## config.mk

```make
export PLATFORM = ihp-sg13g2
export DESIGN_NAME = rv_mem_arbiter_flat
export DESIGN_NICKNAME = d
export VERILOG_FILES = /design/src/rtl/rv_mem_arbiter_if.sv /design/src/rtl/rv_mem_arbiter.sv /design/src/flat_wrapper.sv
export SDC_FILE = /design/constraint.sdc
export NUM_CORES = 1
export LEC_CHECK = 0
export BUFFER_PORTS_ARGS = -buffer_cell sg13g2_buf_2
export CORE_MARGIN = 24
export CORE_UTILIZATION = 28
export CTS_BUF_LIST = sg13g2_buf_8 sg13g2_buf_16
export DETAILED_ROUTE_END_ITERATION = 6
export HOLD_SLACK_MARGIN = 0.08
export SLEW_MARGIN = 20
export SYNTH_ARGS = -nofsm -noshare
export SYNTH_HDL_FRONTEND = slang
export SYNTH_SLANG_ARGS = --single-unit
```

## constraint.sdc

```tcl
create_clock -name clk -period 2.5 [get_ports clk]
set_input_delay 0.5 -clock clk [delete_from_list [all_inputs] [get_ports clk]]
set_output_delay 0.5 -clock clk [all_outputs]
set_load 0.1 [all_outputs]
```

## src/rtl/rv_mem_arbiter_if.sv

```systemverilog
// Request/response bus between the rv32 core ports, the arbiter and the
// unified word-wide memory. The slave modport is the arbiter's view.
interface rv_mem_arbiter_if #(
    parameter int ADDR_W = 6
);
    // instruction fetch port
    logic              if_req_valid;
    logic              if_req_ready;
    logic [31:0]       if_addr;
    logic              if_rsp_valid;
    logic [31:0]       if_rdata;
    // load/store port
    logic              d_req_valid;
    logic              d_req_ready;
    logic              d_we;
    logic [1:0]        d_size;
    logic              d_unsigned;
    logic [31:0]       d_addr;
    logic [31:0]       d_wdata;
    logic              d_rsp_valid;
    logic [31:0]       d_rdata;
    logic              d_err;
    // memory port
    logic              mem_en;
    logic              mem_we;
    logic [3:0]        mem_be;
    logic [ADDR_W-1:0] mem_addr;
    logic [31:0]       mem_wdata;
    logic [31:0]       mem_rdata;

    modport master (
        output if_req_valid, if_addr,
        output d_req_valid, d_we, d_size, d_unsigned, d_addr, d_wdata,
        output mem_rdata,
        input  if_req_ready, if_rsp_valid, if_rdata,
        input  d_req_ready, d_rsp_valid, d_rdata, d_err,
        input  mem_en, mem_we, mem_be, mem_addr, mem_wdata
    );

    modport slave (
        input  if_req_valid, if_addr,
        input  d_req_valid, d_we, d_size, d_unsigned, d_addr, d_wdata,
        input  mem_rdata,
        output if_req_ready, if_rsp_valid, if_rdata,
        output d_req_ready, d_rsp_valid, d_rdata, d_err,
        output mem_en, mem_we, mem_be, mem_addr, mem_wdata
    );
endinterface

```

## src/rtl/rv_mem_arbiter.sv

```systemverilog
// Single-port arbiter/sequencer sharing one word-wide memory between the
// rv32 fetch port and load/store port. One transaction in flight at a time:
// handshake, memory access, response. Data normally wins arbitration; a fetch
// is forced through after MAX_DATA_STREAK consecutive data grants.
//
// Optional feature: define ARB_MISALIGN_TRAP_EN to flag misaligned data
// accesses with d_err instead of silently aligning them (memory untouched).
//
// state  | meaning
// IDLE   | waiting for a request, readies driven combinationally
// ACCESS | memory driven from the latched request
// RESP   | response pulse to the owning port, read data from mem_rdata
module rv_mem_arbiter #(
    parameter int ADDR_W          = 6,
    parameter int MAX_DATA_STREAK = 4
) (
    input logic             clk,
    input logic             rst_n,
    rv_mem_arbiter_if.slave bus
);

    localparam int STREAK_W = $clog2(MAX_DATA_STREAK + 1);
    localparam int BA_W     = ADDR_W + 2;

    typedef enum logic [1:0] {
        ST_IDLE   = 2'd0,
        ST_ACCESS = 2'd1,
        ST_RESP   = 2'd2
    } state_t;

    state_t              state_q, state_d;
    logic [STREAK_W-1:0] streak_q, streak_d;

    logic                owner_d_q;
    logic [BA_W-1:0]     addr_q;
    logic [1:0]          size_q;
    logic                we_q;
    logic                uns_q;
    logic [31:0]         wdata_q;

    logic                streak_full;
    logic                grant_d;
    logic                grant_f;
    logic                accept;
    logic [7:0]          rd_byte;
    logic [15:0]         rd_half;
    logic [31:0]         load_data;

`ifdef ARB_MISALIGN_TRAP_EN
    logic                err_q;
    logic                misaligned;
`endif

    // Byte address bits above the memory size wrap; fetch low bits are ignored.
    logic unused_addr_bits;
    assign unused_addr_bits = ^{bus.if_addr[31:BA_W], bus.if_addr[1:0], bus.d_addr[31:BA_W]};

    // Arbitration: data wins unless the fetch has been starved long enough.
    always_comb begin
        streak_full = (streak_q == STREAK_W'(MAX_DATA_STREAK));
        grant_d     = bus.d_req_valid && !(bus.if_req_valid && streak_full);
        grant_f     = bus.if_req_valid && !grant_d;
        accept      = rst_n && (state_q == ST_IDLE) && (grant_d || grant_f);
    end

`ifdef ARB_MISALIGN_TRAP_EN
    // Misalignment of the incoming data request.
    always_comb begin
        case (bus.d_size)
            2'b00:   misaligned = 1'b0;
            2'b01:   misaligned = bus.d_addr[0];
            2'b10:   misaligned = |bus.d_addr[1:0];
            default: misaligned = 1'b1;
        endcase
    end
`endif

    // State and starvation counter.
    always_ff @(posedge clk or negedge rst_n) begin
        if (!rst_n) begin
            state_q  <= ST_IDLE;
            streak_q <= '0;
        end else begin
            state_q  <= state_d;
            streak_q <= streak_d;
        end
    end

    // Latch the granted request so the requester may change its inputs.
    always_ff @(posedge clk or negedge rst_n) begin
        if (!rst_n) begin
            owner_d_q <= 1'b0;
            addr_q    <= '0;
            size_q    <= 2'b00;
            we_q      <= 1'b0;
            uns_q     <= 1'b0;
            wdata_q   <= '0;
`ifdef ARB_MISALIGN_TRAP_EN
            err_q     <= 1'b0;
`endif
        end else if (accept) begin
            owner_d_q <= grant_d;
            if (grant_d) begin
                addr_q  <= bus.d_addr[BA_W-1:0];
                size_q  <= bus.d_size;
                we_q    <= bus.d_we;
                uns_q   <= bus.d_unsigned;
                wdata_q <= bus.d_wdata;
            end else begin
                addr_q  <= {bus.if_addr[BA_W-1:2], 2'b00};
                size_q  <= 2'b10;
                we_q    <= 1'b0;
                uns_q   <= 1'b0;
                wdata_q <= '0;
            end
`ifdef ARB_MISALIGN_TRAP_EN
            err_q     <= grant_d && misaligned;
`endif
        end
    end

    // Sub-word extraction and extension of load data.
    always_comb begin
        case (addr_q[1:0])
            2'd0:    rd_byte = bus.mem_rdata[7:0];
            2'd1:    rd_byte = bus.mem_rdata[15:8];
            2'd2:    rd_byte = bus.mem_rdata[23:16];
            default: rd_byte = bus.mem_rdata[31:24];
        endcase
        rd_half = addr_q[1] ? bus.mem_rdata[31:16] : bus.mem_rdata[15:0];
        case (size_q)
            2'b00:   load_data = {{24{~uns_q & rd_byte[7]}}, rd_byte};
            2'b01:   load_data = {{16{~uns_q & rd_half[15]}}, rd_half};
            default: load_data = bus.mem_rdata;
        endcase
    end

    // Next state, handshake, memory drive and response outputs.
    always_comb begin
        state_d          = state_q;
        streak_d         = streak_q;
        bus.if_req_ready = 1'b0;
        bus.d_req_ready  = 1'b0;
        bus.if_rsp_valid = 1'b0;
        bus.if_rdata     = '0;
        bus.d_rsp_valid  = 1'b0;
        bus.d_rdata      = '0;
        bus.d_err        = 1'b0;
        bus.mem_en       = 1'b0;
        bus.mem_we       = 1'b0;
        bus.mem_be       = 4'b0000;
        bus.mem_addr     = '0;
        bus.mem_wdata    = '0;
        case (state_q)
            ST_IDLE: begin
                bus.if_req_ready = rst_n && grant_f;
                bus.d_req_ready  = rst_n && grant_d;
                if (accept) begin
                    state_d = ST_ACCESS;
                    if (grant_f) begin
                        streak_d = '0;
                    end else if (bus.if_req_valid && !streak_full) begin
                        streak_d = streak_q + STREAK_W'(1);
                    end
                end
            end
            ST_ACCESS: begin
                state_d      = ST_RESP;
                bus.mem_en   = 1'b1;
                bus.mem_addr = addr_q[BA_W-1:2];
                if (we_q) begin
                    bus.mem_we = 1'b1;
                    case (size_q)
                        2'b00: begin
                            bus.mem_be    = 4'b0001 << addr_q[1:0];
                            bus.mem_wdata = {4{wdata_q[7:0]}};
                        end
                        2'b01: begin
                            bus.mem_be    = 4'b0011 << {addr_q[1], 1'b0};
                            bus.mem_wdata = {2{wdata_q[15:0]}};
                        end
                        default: begin
                            bus.mem_be    = 4'b1111;
                            bus.mem_wdata = wdata_q;
                        end
                    endcase
                end
`ifdef ARB_MISALIGN_TRAP_EN
                if (err_q) begin
                    bus.mem_en    = 1'b0;
                    bus.mem_we    = 1'b0;
                    bus.mem_be    = 4'b0000;
                    bus.mem_wdata = '0;
                end
`endif
            end
            ST_RESP: begin
                state_d = ST_IDLE;
                if (owner_d_q) begin
                    bus.d_rsp_valid = 1'b1;
                    if (!we_q) begin
                        bus.d_rdata = load_data;
                    end
`ifdef ARB_MISALIGN_TRAP_EN
                    if (err_q) begin
                        bus.d_err   = 1'b1;
                        bus.d_rdata = '0;
                    end
`endif
                end else begin
                    bus.if_rsp_valid = 1'b1;
                    bus.if_rdata     = bus.mem_rdata;
                end
            end
            default: state_d = ST_IDLE;
        endcase
    end

endmodule

```

## src/flat_wrapper.sv

```systemverilog
// flat-port wrapper written by rule: the top's interface ports become plain ports
module rv_mem_arbiter_flat 
#(
    parameter int ADDR_W          = 6,
    parameter int MAX_DATA_STREAK = 4
)
  (clk, rst_n, bus_if_req_valid, bus_if_addr, bus_d_req_valid, bus_d_we, bus_d_size, bus_d_unsigned, bus_d_addr, bus_d_wdata, bus_mem_rdata, bus_if_req_ready, bus_if_rsp_valid, bus_if_rdata, bus_d_req_ready, bus_d_rsp_valid, bus_d_rdata, bus_d_err, bus_mem_en, bus_mem_we, bus_mem_be, bus_mem_addr, bus_mem_wdata);
  rv_mem_arbiter_if #(.ADDR_W(ADDR_W)) bus_i ();
  input logic clk;
  input logic rst_n;
  input wire logic [$bits(bus_i.if_req_valid)-1:0] bus_if_req_valid;
  input wire logic [$bits(bus_i.if_addr)-1:0] bus_if_addr;
  input wire logic [$bits(bus_i.d_req_valid)-1:0] bus_d_req_valid;
  input wire logic [$bits(bus_i.d_we)-1:0] bus_d_we;
  input wire logic [$bits(bus_i.d_size)-1:0] bus_d_size;
  input wire logic [$bits(bus_i.d_unsigned)-1:0] bus_d_unsigned;
  input wire logic [$bits(bus_i.d_addr)-1:0] bus_d_addr;
  input wire logic [$bits(bus_i.d_wdata)-1:0] bus_d_wdata;
  input wire logic [$bits(bus_i.mem_rdata)-1:0] bus_mem_rdata;
  output wire logic [$bits(bus_i.if_req_ready)-1:0] bus_if_req_ready;
  output wire logic [$bits(bus_i.if_rsp_valid)-1:0] bus_if_rsp_valid;
  output wire logic [$bits(bus_i.if_rdata)-1:0] bus_if_rdata;
  output wire logic [$bits(bus_i.d_req_ready)-1:0] bus_d_req_ready;
  output wire logic [$bits(bus_i.d_rsp_valid)-1:0] bus_d_rsp_valid;
  output wire logic [$bits(bus_i.d_rdata)-1:0] bus_d_rdata;
  output wire logic [$bits(bus_i.d_err)-1:0] bus_d_err;
  output wire logic [$bits(bus_i.mem_en)-1:0] bus_mem_en;
  output wire logic [$bits(bus_i.mem_we)-1:0] bus_mem_we;
  output wire logic [$bits(bus_i.mem_be)-1:0] bus_mem_be;
  output wire logic [$bits(bus_i.mem_addr)-1:0] bus_mem_addr;
  output wire logic [$bits(bus_i.mem_wdata)-1:0] bus_mem_wdata;
  assign bus_i.if_req_valid = bus_if_req_valid;
  assign bus_i.if_addr = bus_if_addr;
  assign bus_i.d_req_valid = bus_d_req_valid;
  assign bus_i.d_we = bus_d_we;
  assign bus_i.d_size = bus_d_size;
  assign bus_i.d_unsigned = bus_d_unsigned;
  assign bus_i.d_addr = bus_d_addr;
  assign bus_i.d_wdata = bus_d_wdata;
  assign bus_i.mem_rdata = bus_mem_rdata;
  assign bus_if_req_ready = bus_i.if_req_ready;
  assign bus_if_rsp_valid = bus_i.if_rsp_valid;
  assign bus_if_rdata = bus_i.if_rdata;
  assign bus_d_req_ready = bus_i.d_req_ready;
  assign bus_d_rsp_valid = bus_i.d_rsp_valid;
  assign bus_d_rdata = bus_i.d_rdata;
  assign bus_d_err = bus_i.d_err;
  assign bus_mem_en = bus_i.mem_en;
  assign bus_mem_we = bus_i.mem_we;
  assign bus_mem_be = bus_i.mem_be;
  assign bus_mem_addr = bus_i.mem_addr;
  assign bus_mem_wdata = bus_i.mem_wdata;
  rv_mem_arbiter #(.ADDR_W(ADDR_W), .MAX_DATA_STREAK(MAX_DATA_STREAK)) u_core (.clk(clk), .rst_n(rst_n), .bus(bus_i));
endmodule
```

# Word-level counts from Yosys, hierarchy flattened
# Cells that the tools add are included.
dict set report totals {
  register_bits 50
  inputBits 136
  output_inout_bits 113
  word_cells 71
}
dict set report classes {
  addsub 1
  n_eq_ne 7
  n_shift 2
  muxes 33
  bitwise_logic 3
  n_reduce_logical 17
}
# op n
set ops {}
lappend ops {{$mux 32} 8}
lappend ops {{$pmux 32 s2} 2}
lappend ops {{$pmux 8 s3} 1}
lappend ops {{$mux 16} 1}
lappend ops {{$mux 1} 11}
lappend ops {{$logic_and 1x1->1} 8}
lappend ops {{$mux 4} 2}
lappend ops {{$mux 8} 1}
lappend ops {{$pmux 4 s2} 1}
lappend ops {{$eq 2x1->1 const B} 3}
lappend ops {{$logic_not 2->1} 3}
lappend ops {{$mux 3} 2}
lappend ops {{$mux 6} 1}
lappend ops {{$eq 2x2->1 const B} 2}
lappend ops {{$mux 2} 2}
lappend ops {{$pmux 2 s2} 1}
lappend ops {{$shl 1x2->4 const A} 1}
lappend ops {{$shl 2x2->4 const A} 1}
lappend ops {{$add 3x1->3 const B} 1}
lappend ops {{$eq 3x3->1 const B} 1}
lappend ops {{$logic_not 1->1} 3}
lappend ops {{$reduce_and 3->1} 1}
lappend ops {{$and 1x1->1} 2}
lappend ops {{$ne 2x1->1 const B} 1}
lappend ops {{3 further kinds} 3}

# Depth between registers and ports, before layout
# Gate-level depths: netlist of run 1.
dict set report logic_depth {
  depth_word 10
  ltp_mapped 7
  ltp_nobuf 5
}

# Worst setup path after synthesis of run 1
# No wires, ideal clock.
dict set report synth_path {
  path_kind {register -> output}
  from {reg u_core.state_q[1]}
  to {out bus_d_rdata[10]}
  t_arrival_ns 1.643
  required_ns 2.000
  path_slack_ns 0.357
  path_stages_with_launch 7
  n_path_buf 2
  cell_sequence {dfrbpq_1 > nor2b_1 > and2_1 > nand2b_1 > buf_2 > buf_2 > a21oi_1}
}
dict set report synth_via {
  elab_chain_len 2
}
# item line_no
set synth_lines {}
lappend synth_lines {{start, declared} rv_mem_arbiter.sv:31} ;# state_t state_q, state_d;
lappend synth_lines {{start signal, assigned} rv_mem_arbiter.sv:84} ;# state_q <= state_d;
lappend synth_lines {{$eq 2x2->1} rv_mem_arbiter.sv:154} ;# case (state_q)
lappend synth_lines {{$mux 32} rv_mem_arbiter.sv:154}
lappend synth_lines {{end, declared} flat_wrapper.sv:25} ;# output wire logic [$bits(bus_i.d_rdata)-1:0] bus_d_rdata;
# Every way passes these cells.

# Final worst setup path of run 1
dict set report layout_path {
  from {reg u_core.addr_q[1]}
  to {out bus_d_rdata[7]}
}
dict set report layout_via {
  elab_chain_len 6
  elab_cells_between_ends 9
  classes_between {2 x eq/ne; 6 x mux; 1 x reduce/logical}
}
# item line_no
set layout_lines {}
lappend layout_lines {{start, declared} rv_mem_arbiter.sv:35} ;# logic [BA_W-1:0] addr_q;
lappend layout_lines {{start signal, assigned} rv_mem_arbiter.sv:104} ;# addr_q <= bus.d_addr[BA_W-1:0];
lappend layout_lines {{start signal, assigned} rv_mem_arbiter.sv:110} ;# addr_q <= {bus.if_addr[BA_W-1:2], 2'b00};
lappend layout_lines {{$eq 2x2->1 (tied with other cells)} rv_mem_arbiter.sv:124} ;# case (addr_q[1:0])
lappend layout_lines {{$pmux 8 s3} rv_mem_arbiter.sv:124}
lappend layout_lines {{$pmux 32 s2 (*)} rv_mem_arbiter.sv:131} ;# case (size_q)
lappend layout_lines {{$mux 32 (*)} rv_mem_arbiter.sv:201} ;# if (!we_q) begin
lappend layout_lines {{$mux 32 (*)} rv_mem_arbiter.sv:199} ;# if (owner_d_q) begin
lappend layout_lines {{$mux 32 (*)} rv_mem_arbiter.sv:154}
# Mark *: on every way between the ends. The rest lies on a longest branch, timed or not.

==> impl_metrics.json, run 1 <==
{
  "worstSkewPairLatency_ns": 0.17,
  "powerDensity_nw_per_um2": 332,
  "start_util": 0.290,
  "crit_path_end_kind": "output pin",
  "synth.area.top_cells": "dfrbpq_1, nand2_1, and2_1, a21oi_1, o21ai_1",
  "wire_per_inst_um": 29.6,
  "drive_above_1_share": 0.302,
  "wl_um": 22000,
  "multi_input_area_um2": 3470,
  "synth_cell_types": 29,
  "setup_viol": 0,
  "cts_hold_buf": 0,
  "drv_fanout": 0,
  "ant_nets": 0,
  "nFillCells": 1599,
  "worstReg2RegEnd": "u_core.wdata_q[7]$_DFFE_PN0P_",
  "critical_path.max_fanout": 7,
  "clock_skew_ns": 0.00152,
  "cts.sinks": 50,
  "holdWs_ns": 0.279,
  "final_net_count": 874,
  "worst_pin_slew_ns": 0.389,
  "r2r_slack_ns": 1.14,
  "dieArea_um2": 41700,
  "grt_max_degree": 9,
  "area_delta_synth_final_pct": 26.9,
  "p_sw_frac": 0.342,
  "drv_cap": 0,
  "synth_top_area_share": 0.358,
  "slew_headroom": 0.845,
  "p_sw_mw": 0.986,
  "timing.rr.start": "u_core.streak_q[0]$_DFFE_PN0P_",
  "vias": 3984,
  "io_pins": 249,
  "timing.fmax_mhz": 477,
  "cp_data_arrival_time_ns": 1.60,
  "drc": 0,
  "numCtsBuffers": 9,
  "core_area_um2": 23600,
  "cts_buffer_depth": 2,
  "period_needed_ns": 2.10,
  "grt_usage": 0.0678,
  "leakage_nw": 969,
  "seqCellArea_um2": 2450,
  "ys_ff_latch": 50,
  "finalHoldViolCount": 0,
  "synth_nets": 654,
  "ys_warn_count": 1,
  "cts_resized": 0,
  "report.final.slew_viol_count": 0,
  "drtIter0Drc": 173,
  "irDropWorstVdd_mv": 6.39,
  "worstHoldStart": "u_core.wdata_q[23]$_DFFE_PN0P_",
  "ys.flop_type": "dfrbpq_1",
  "tns_ns": 0,
  "seq_power_share": 0.492,
  "first_global_vias": 4170,
  "hold_class": "flop to flop",
  "cts_htree_levels": 3,
  "cts_root_buf": "buf_8",
  "rsz0062_at_grt": "no",
  "die_width_um": 204,
  "r2r_cells": 6,
  "holdPathStages": 2,
  "crit_path_start_kind": "flop",
  "clk_pin_slew_ns": 0.03,
  "ys_seq_area_frac": 0.358,
  "grt_pass1_wl_um": 31400,
  "p_comb_frac": 0.343,
  "critPathRequiredTime_ns": 2.00,
  "gp_congestion": 0.641,
  "die_y_um": 204,
  "status": "finished clean",
  "finish.utilization": 0.368,
  "cts_setup_buffers": 0,
  "grt-ovfl-total": 0,
  "viasPerCell": 5.37,
  "worstHoldEndpoint": "u_core.wdata_q[23]$_DFFE_PN0P_",
  "path_class": "flop to output pin",
  "synth_cells": 518,
  "antennaDiodeCount": 0,
  "portBuffers": 197,
  "rows": 40,
  "synth_top_cell_by_area": "dfrbpq_1",
  "hpwlAfterDp_um": 18900,
  "synth_area_um2": 6840,
  "clkPwrFrac": 0.165,
  "postSynthAreaPerCell_um2": 13.2,
  "nWellTaps": 0,
  "firstDrtPassIters": 4,
  "cts_tree": "done",
  "p_int_mw": 1.90,
  "period_share": 0.839,
  "antenna_found_initial": 0
}
[worst max-delay path, cell delays in order, from the launching register on]
cell	delay, ns
dfrbpq_1	0.25
buf_1	0.17
nor2b_1	0.25
buf_1	0.19
a21o_1	0.14
a22oi_1	0.06
a21oi_1	0.10
buf_2	0.25
[synthesized netlist by cell type (11+ instances only)]
cell type and instances:
a21o_1 20, a21oi_1 48, a21oi_2 12, a22oi_1 18, and2_1 59, buf_1 11, buf_2 17, dfrbpq_1 50
inv_1 50, nand2_1 97, nor2_1 16, nor2b_1 16, o21ai_1 42
[through the flow]
stage	area [um2]	cells	setup slack [ns]	power, mW
after floorplan	6840	518	0.357	2.20
after global placement	8440	727	0.498	2.41
after detailed placement	8440	727	0.483	2.42
after CTS	8680	742	0.375	2.90
after global routing	8680	742	0.231	3.03
final	8680	742	0.404	2.89
[logic make-up after synthesis]
kind of cell | Yosys count | share of synthesized area
other | 1 | 0.00106
flip-flops | 50 | 0.358
buffers and inverters | 95 | 0.133
multiplexers | 9 | 0.0239
AND/OR/NAND/NOR | 217 | 0.260
AO/OA/AOI/OAI | 146 | 0.223
[state kept, by name (all words and copies together) (netlist names)]
name and flops:
u_core.wdata_q 32, u_core.addr_q 8, u_core.streak_q 3, u_core.size_q 2, u_core.state_q 2, u_core.owner_d_q 1
u_core.uns_q 1, u_core.we_q 1
[power groups by stage]
stage / clock (mW) / sequential, mW / combinational, mW
final: 0.476 / 1.42 / 0.990
after global routing: 0.515 / 1.44 / 1.07
after CTS: 0.488 / 1.42 / 0.994
after detailed placement: 0 / 1.43 / 0.992
after global placement: 0 / 1.43 / 0.984
after floorplan: 0 / 1.39 / 0.807
[worst max path at each step]
stage / startpoint / endpoint / slack (ns)
after floorplan: u_core.state_q[1]$_DFFE_PN0P_ / bus_d_rdata[10] / 0.36
after global routing: u_core.addr_q[1]$_DFFE_PN0P_ / bus_d_rdata[7] / 0.23
final: u_core.addr_q[1]$_DFFE_PN0P_ / bus_d_rdata[7] / 0.40
after CTS: u_core.addr_q[1]$_DFFE_PN0P_ / bus_d_rdata[7] / 0.38
after global placement: bus_mem_rdata[15] / bus_d_rdata[19] / 0.50
after detailed placement: bus_mem_rdata[15] / bus_d_rdata[19] / 0.48
[metal layers]
metal	global-route usage	vias to the layer above	wire length [um]
Metal5	0	-	18
Metal4	0	2	149
Metal3	0.124	27	11200
Metal2	0.150	1797	10600
Metal1	-	2158	-
[cell usage in the layout (no fill, tap or decap)]
| master | count |
|---|---|
| a221oi_1 | 6 |
| or2_1 | 4 |
| and2_1 | 59 |
| or4_1 | 1 |
| nand2b_1 | 4 |
| a21oi_2 | 12 |
| nand2_1 | 97 |
| buf_16 | 1 |
| mux2_1 | 9 |
| dfrbpq_1 | 50 |
| o21ai_1 | 42 |
| nor4_1 | 1 |
| tielo | 1 |
| nor2_1 | 16 |
| a22oi_1 | 18 |
| buf_1 | 57 |
| and2_2 | 1 |
| nor3_1 | 10 |
| or2_2 | 1 |
| nand3_1 | 3 |
| a21o_1 | 20 |
| inv_1 | 56 |
| buf_2 | 196 |
| nand2_2 | 1 |
| nor2b_1 | 16 |
| nor2_2 | 3 |
| buf_8 | 9 |
| a21oi_1 | 48 |
[final cells by class]
type | count | share of cell area
clock buffers | 9 | 0.0244
clock inverters | 6 | 0.00376
inverters | 50 | 0.0313
multi-input cells | 372 | 0.400
flip-flops and latches | 50 | 0.282
tie cells | 1 | 0.000836
repair buffers | 254 | 0.258
Power figures use the tool's default switching activity.
==> inputs of run 2 (changes only) <==
- clock period: 2.5 -> 2.2 ns (I/O delays scaled with it)
==> run 2 against run 1 <==
Net effect:
- sequential cell count did not move
- first-iteration DRC count rose by 8.1%
- global-route usage hardly changed
- routed wire length is 0.26% lower
- register-to-register slack lost 0.33 ns
- total power grew 14%
- clock-buffer cell count unchanged
- setup slack worse by 0.21 ns
- combinational power is 14% higher
- sequential power rose by 14%
- hold slack improved by 0.0019 ns
==> impl_metrics.json, run 2 (synthesis results as in run 1) <==
{
  "gp_congestion": 0.641,
  "cts_buffer_depth": 2,
  "die_width_um": 204,
  "period_share": 0.911,
  "drive_above_1_share": 0.306,
  "grt_pass1_wl_um": 31500,
  "area_delta_synth_final_pct": 27.2,
  "hold_class": "flop to flop",
  "drc": 0,
  "crit_path_end_kind": "output pin",
  "clk_pin_slew_ns": 0.03,
  "setup_viol": 0,
  "critPathRequiredTime_ns": 1.76,
  "cts_resized": 0,
  "tns_ns": 0,
  "period_needed_ns": 2.00,
  "clock_skew_ns": 0.00158,
  "p_int_mw": 2.16,
  "numCtsBuffers": 9,
  "timing.rr.start": "u_core.streak_q[0]$_DFFE_PN0P_",
  "status": "finished clean",
  "start_util": 0.290,
  "wire_per_inst_um": 29.5,
  "seq_power_share": 0.491,
  "hpwlAfterDp_um": 18900,
  "worstSkewPairLatency_ns": 0.17,
  "rsz0062_at_grt": "no",
  "nWellTaps": 0,
  "r2r_slack_ns": 0.81,
  "firstDrtPassIters": 4,
  "powerDensity_nw_per_um2": 378,
  "layout_common_cells": "buf_2, nand2_1, and2_1",
  "grt_max_degree": 9,
  "core_area_um2": 23600,
  "holdWs_ns": 0.281,
  "viasPerCell": 5.56,
  "drv_cap": 0,
  "clkPwrFrac": 0.165,
  "wl_um": 21900,
  "rows": 40,
  "worstReg2RegEnd": "u_core.wdata_q[23]$_DFFE_PN0P_",
  "p_sw_frac": 0.342,
  "r2r_cells": 6,
  "dieArea_um2": 41700,
  "p_comb_frac": 0.343,
  "final_net_count": 874,
  "final_common_cell": "buf_2",
  "holdPathStages": 1,
  "largest_register_ffs": 32,
  "worst_pin_slew_ns": 0.442,
  "slew_headroom": 0.824,
  "leakage_nw": 970,
  "cts_setup_buffers": 0,
  "first_global_vias": 4224,
  "cts_tree": "done",
  "vias": 4128,
  "irDropWorstVdd_mv": 4.67,
  "report.final.slew_viol_count": 0,
  "timing.fmax_mhz": 499,
  "crit_path_start_kind": "flop",
  "cts_hold_buf": 0,
  "portBuffers": 197,
  "critical_path.max_fanout": 7,
  "path_class": "flop to output pin",
  "grt-ovfl-total": 0,
  "cp_data_arrival_time_ns": 1.56,
  "antennaDiodeCount": 0,
  "io_pins": 249,
  "finish.utilization": 0.369,
  "antenna_found_initial": 0,
  "drv_fanout": 0,
  "top_register": "u_core.wdata_q",
  "finalHoldViolCount": 0,
  "grt_usage": 0.0677,
  "ant_nets": 0,
  "drtIter0Drc": 187,
  "cts.sinks": 50,
  "cts_htree_levels": 3,
  "critPathLaunch": "u_core.addr_q[1]$_DFFE_PN0P_",
  "die_y_um": 204,
  "crit_end": "bus_d_rdata[7]",
  "power_mw": 3.29,
  "p_sw_mw": 1.12,
  "top_regs": "u_core.wdata_q (32), u_core.addr_q (8), u_core.streak_q (3)",
  "cts_root_buf": "buf_8"
}
==> run 2: area by class of cell <==
cell class | instances | area [um2]
multi-input combinational | 372 | 3470
tie | 1 | 7.26
clock inverter | 6 | 32.7
timing repair buffer | 254 | 2260
sequential | 50 | 2450
clock buffer | 9 | 212
inverter | 50 | 272
fill | 1603 | 14900
==> run 2: per-layer routing <==
layer   share of wire  routed length, um  GRT usage
Metal2           0.46              10100      0.152
Metal5              0                  0          0
Metal3           0.52              11300      0.122
Metal4          0.021                461          0
==> run 2: critical path: stages, from the launching register on <==
cell and delay [ns]:
dfrbpq_1 0.25, buf_1 0.15, nor2b_1 0.25, buf_1 0.19
a21o_1 0.13, a22oi_1 0.06, a21oi_1 0.10, buf_2 0.25
==> run 2: through the flow <==
stage | cells | setup slack [ns] | area (um2)
5_1_grt | 742 | 0.0271 | 8700
2_1_floorplan | 518 | 0.117 | 6840
3_5_place_dp | 727 | 0.308 | 8460
3_3_place_gp | 727 | 0.337 | 8460
4_1_cts | 742 | 0.158 | 8700
6_report | 742 | 0.196 | 8700
==> run 2: power by group through the flow <==
stage | sequential (mW) | clock [mW] | combinational (mW)
finish | 1.62 | 0.543 | 1.13
global route | 1.64 | 0.584 | 1.23
CTS | 1.62 | 0.555 | 1.13
detailed placement | 1.63 | 0 | 1.13
global placement | 1.62 | 0 | 1.12
floorplan | 1.58 | 0 | 0.917
==> run 2: worst min path at each step <==
stage                     slack [ns]                             end                           start
after floorplan                 0.26   u_core.state_q[1]$_DFFE_PN0P_   u_core.state_q[1]$_DFFE_PN0P_
after global routing            0.30   u_core.state_q[1]$_DFFE_PN0P_   u_core.state_q[1]$_DFFE_PN0P_
after global placement          0.27  u_core.wdata_q[17]$_DFFE_PN0P_  u_core.wdata_q[17]$_DFFE_PN0P_
after detailed placement        0.28  u_core.wdata_q[31]$_DFFE_PN0P_  u_core.wdata_q[31]$_DFFE_PN0P_
final                           0.28   u_core.state_q[1]$_DFFE_PN0P_   u_core.state_q[1]$_DFFE_PN0P_
after CTS                       0.28  u_core.wdata_q[17]$_DFFE_PN0P_  u_core.wdata_q[17]$_DFFE_PN0P_
==> inputs of run 3 (changes only) <==
--- a/config.mk
+++ b/config.mk
@@ -13,2 +13,3 @@
 export HOLD_SLACK_MARGIN = 0.08
+export MAX_ROUTING_LAYER = Metal4
 export SLEW_MARGIN = 20
--- a/constraint.sdc
+++ b/constraint.sdc
@@ -3,2 +3,2 @@
 set_output_delay 0.44 -clock clk [all_outputs]
-set_load 0.1 [all_outputs]
+set_load 0.02 [all_outputs]
==> run 3 against run 2 <==
Net effect:
- clock-buffer cell count stayed put
- non-clock buffer count is 5 higher
- setup slack better by 0.043 ns
- clock skew is 0.0016 ns higher
- final area is 0.10% lower
- combinational power is 26% lower
- global-route usage is 2.5 points higher
- register-to-register slack hardly changed
- sequential share of layout area hardly changed
==> impl_metrics.json, run 3 (synthesis results as in run 1) <==
{
  "status": "finished clean",
  "cpLargestDelayFamily": "buffers and inverters",
  "crit_cells": 7,
  "ant_nets": 0,
  "tns_ns": 0,
  "nWellTaps": 0,
  "critPathLaunch": "u_core.addr_q[1]$_DFFE_PN0P_",
  "drv_cap": 0,
  "powerDensity_nw_per_um2": 344,
  "worstPathCellList": "buf_1, nor2b_1, buf_1, a21o_1, a22oi_1, a21oi_1, buf_2",
  "hpwlAfterDp_um": 18800,
  "first_global_vias": 4178,
  "path_class": "flop to output pin",
  "gp_congestion": 0.804,
  "leakage_nw": 971,
  "viasPerCell": 5.44,
  "clk_pin_slew_ns": 0.03,
  "setup_viol": 0,
  "timing.fmax_mhz": 510,
  "clock_skew_ns": 0.00314,
  "cts_buffer_depth": 2,
  "antenna_found_initial": 0,
  "firstDrtPassIters": 4,
  "critical_path.max_fanout": 7,
  "grt_pass1_wl_um": 31100,
  "io_pins": 249,
  "core_area_um2": 23600,
  "finish.utilization": 0.369,
  "portBuffers": 197,
  "antennaDiodeCount": 0,
  "drc": 0,
  "slowest_stage": "dfrbpq_1",
  "crit_path_start_kind": "flop",
  "irDropWorstVdd_mv": 11.6,
  "vias": 4060,
  "grt-ovfl-total": 0,
  "period_share": 0.891,
  "worstSkewPairLatency_ns": 0.18,
  "nFillCells": 1583,
  "period_needed_ns": 1.96,
  "worstReg2RegEnd": "u_core.wdata_q[0]$_DFFE_PN0P_",
  "worstHoldEndpoint": "u_core.wdata_q[20]$_DFFE_PN0P_",
  "worst_pin_slew_ns": 0.395,
  "r2r_cells": 7,
  "cts.sinks": 50,
  "crit_path_end_kind": "output pin",
  "path_common_cell": "buf_1",
  "hold_class": "flop to flop",
  "drv_fanout": 0,
  "die_y_um": 204,
  "cp_data_arrival_time_ns": 1.52,
  "top_register": "u_core.wdata_q",
  "rsz0062_at_grt": "no",
  "drive_above_1_share": 0.304,
  "cts_resized": 0,
  "grt_max_degree": 9,
  "cts_setup_buffers": 0,
  "critPathRequiredTime_ns": 1.76,
  "cts_root_buf": "buf_8",
  "layout_common_cells": "buf_2, nand2_1, and2_1, buf_1, inv_1",
  "max_stage_delay_ns": 0.26,
  "cts_hold_buf": 0,
  "r2r_slack_ns": 0.80,
  "area_delta_synth_final_pct": 27.1,
  "numCtsBuffers": 9,
  "drtIter0Drc": 141,
  "rows": 40,
  "holdPathStages": 2,
  "cts_tree": "done",
  "timing.rr.start": "u_core.streak_q[0]$_DFFE_PN0P_",
  "start_util": 0.290,
  "finalHoldViolCount": 0,
  "die_width_um": 204,
  "report.final.slew_viol_count": 0,
  "slew_headroom": 0.842,
  "largest_register_ffs": 32,
  "cp_num_buf_inv": 3,
  "worstHoldStart": "u_core.wdata_q[20]$_DFFE_PN0P_",
  "final_net_count": 879,
  "top_regs": "u_core.wdata_q (32), u_core.addr_q (8), u_core.streak_q (3)",
  "final_common_cell": "buf_2",
  "dieArea_um2": 41700,
  "wl_um": 21900,
  "wire_per_inst_um": 29.3,
  "grt_usage": 0.0932,
  "cts_htree_levels": 3
}
==> run 3: cell types whose count changed in the layout (fill, tap and decap cells not counted) <==
cell | previous run | this run
buf_1 | 54 | 59
buf_16 | 1 | 0
buf_2 | 198 | 199
buf_4 | 0 | 1
buf_8 | 10 | 9
==> run 3: tightest hold or removal path, cell delays in order, from the launching register on <==
cell      delay [ns]
dfrbpq_1        0.17
nand2_1         0.04
o21ai_1         0.04
==> run 3: layout make-up <==
type	count	area, um2	share of cell area
Sequential cell	50	2450	0.282
Inverter	50	272	0.0313
Tie cell	1	7.26	0.000835
Multi-Input combinational cell	372	3470	0.399
Clock inverter	6	32.7	0.00376
Clock buffer	9	212	0.0244
Timing Repair Buffer	259	2250	0.259
==> run 3: worst max-delay path by stage <==
stage,slack [ns],end
after floorplan,0.77,bus_d_rdata[21]
after global placement,0.42,bus_d_rdata[19]
after detailed placement,0.40,bus_d_rdata[20]
after CTS,0.23,bus_d_rdata[14]
after global routing,0.09,bus_d_rdata[14]
final,0.24,bus_d_rdata[14]
==> run 3: per-stage QoR <==
step / power [mW] / cells / cell area (um2) / hold slack (ns) / worst slack (ns)
2_1_floorplan: 2.21 / 518 / 6840 / 0.260 / 0.772
3_3_place_gp: 2.45 / 732 / 8450 / 0.271 / 0.420
3_5_place_dp: 2.46 / 732 / 8450 / 0.276 / 0.404
4_1_cts: 3.01 / 747 / 8690 / 0.285 / 0.227
5_1_grt: 3.15 / 747 / 8690 / 0.295 / 0.0909
6_report: 2.99 / 747 / 8690 / 0.280 / 0.239
==> run 3: layer usage <==
metal / vias up / track usage / wire length, um
Metal5: - / - / 0
Metal2: 1839 / 0.151 / 10400
Metal4: 0 / 0 / 243
Metal3: 50 / 0.121 / 11200
Metal1: 2171 / - / -
==> run 3: report_power, final <==
| part | internal, mW | total (mW) | switching, mW |
|---|---|---|---|
| combinational | 0.345 | 0.834 | 0.489 |
| sequential | 1.50 | 1.61 | 0.111 |
| clock | 0.309 | 0.549 | 0.239 |
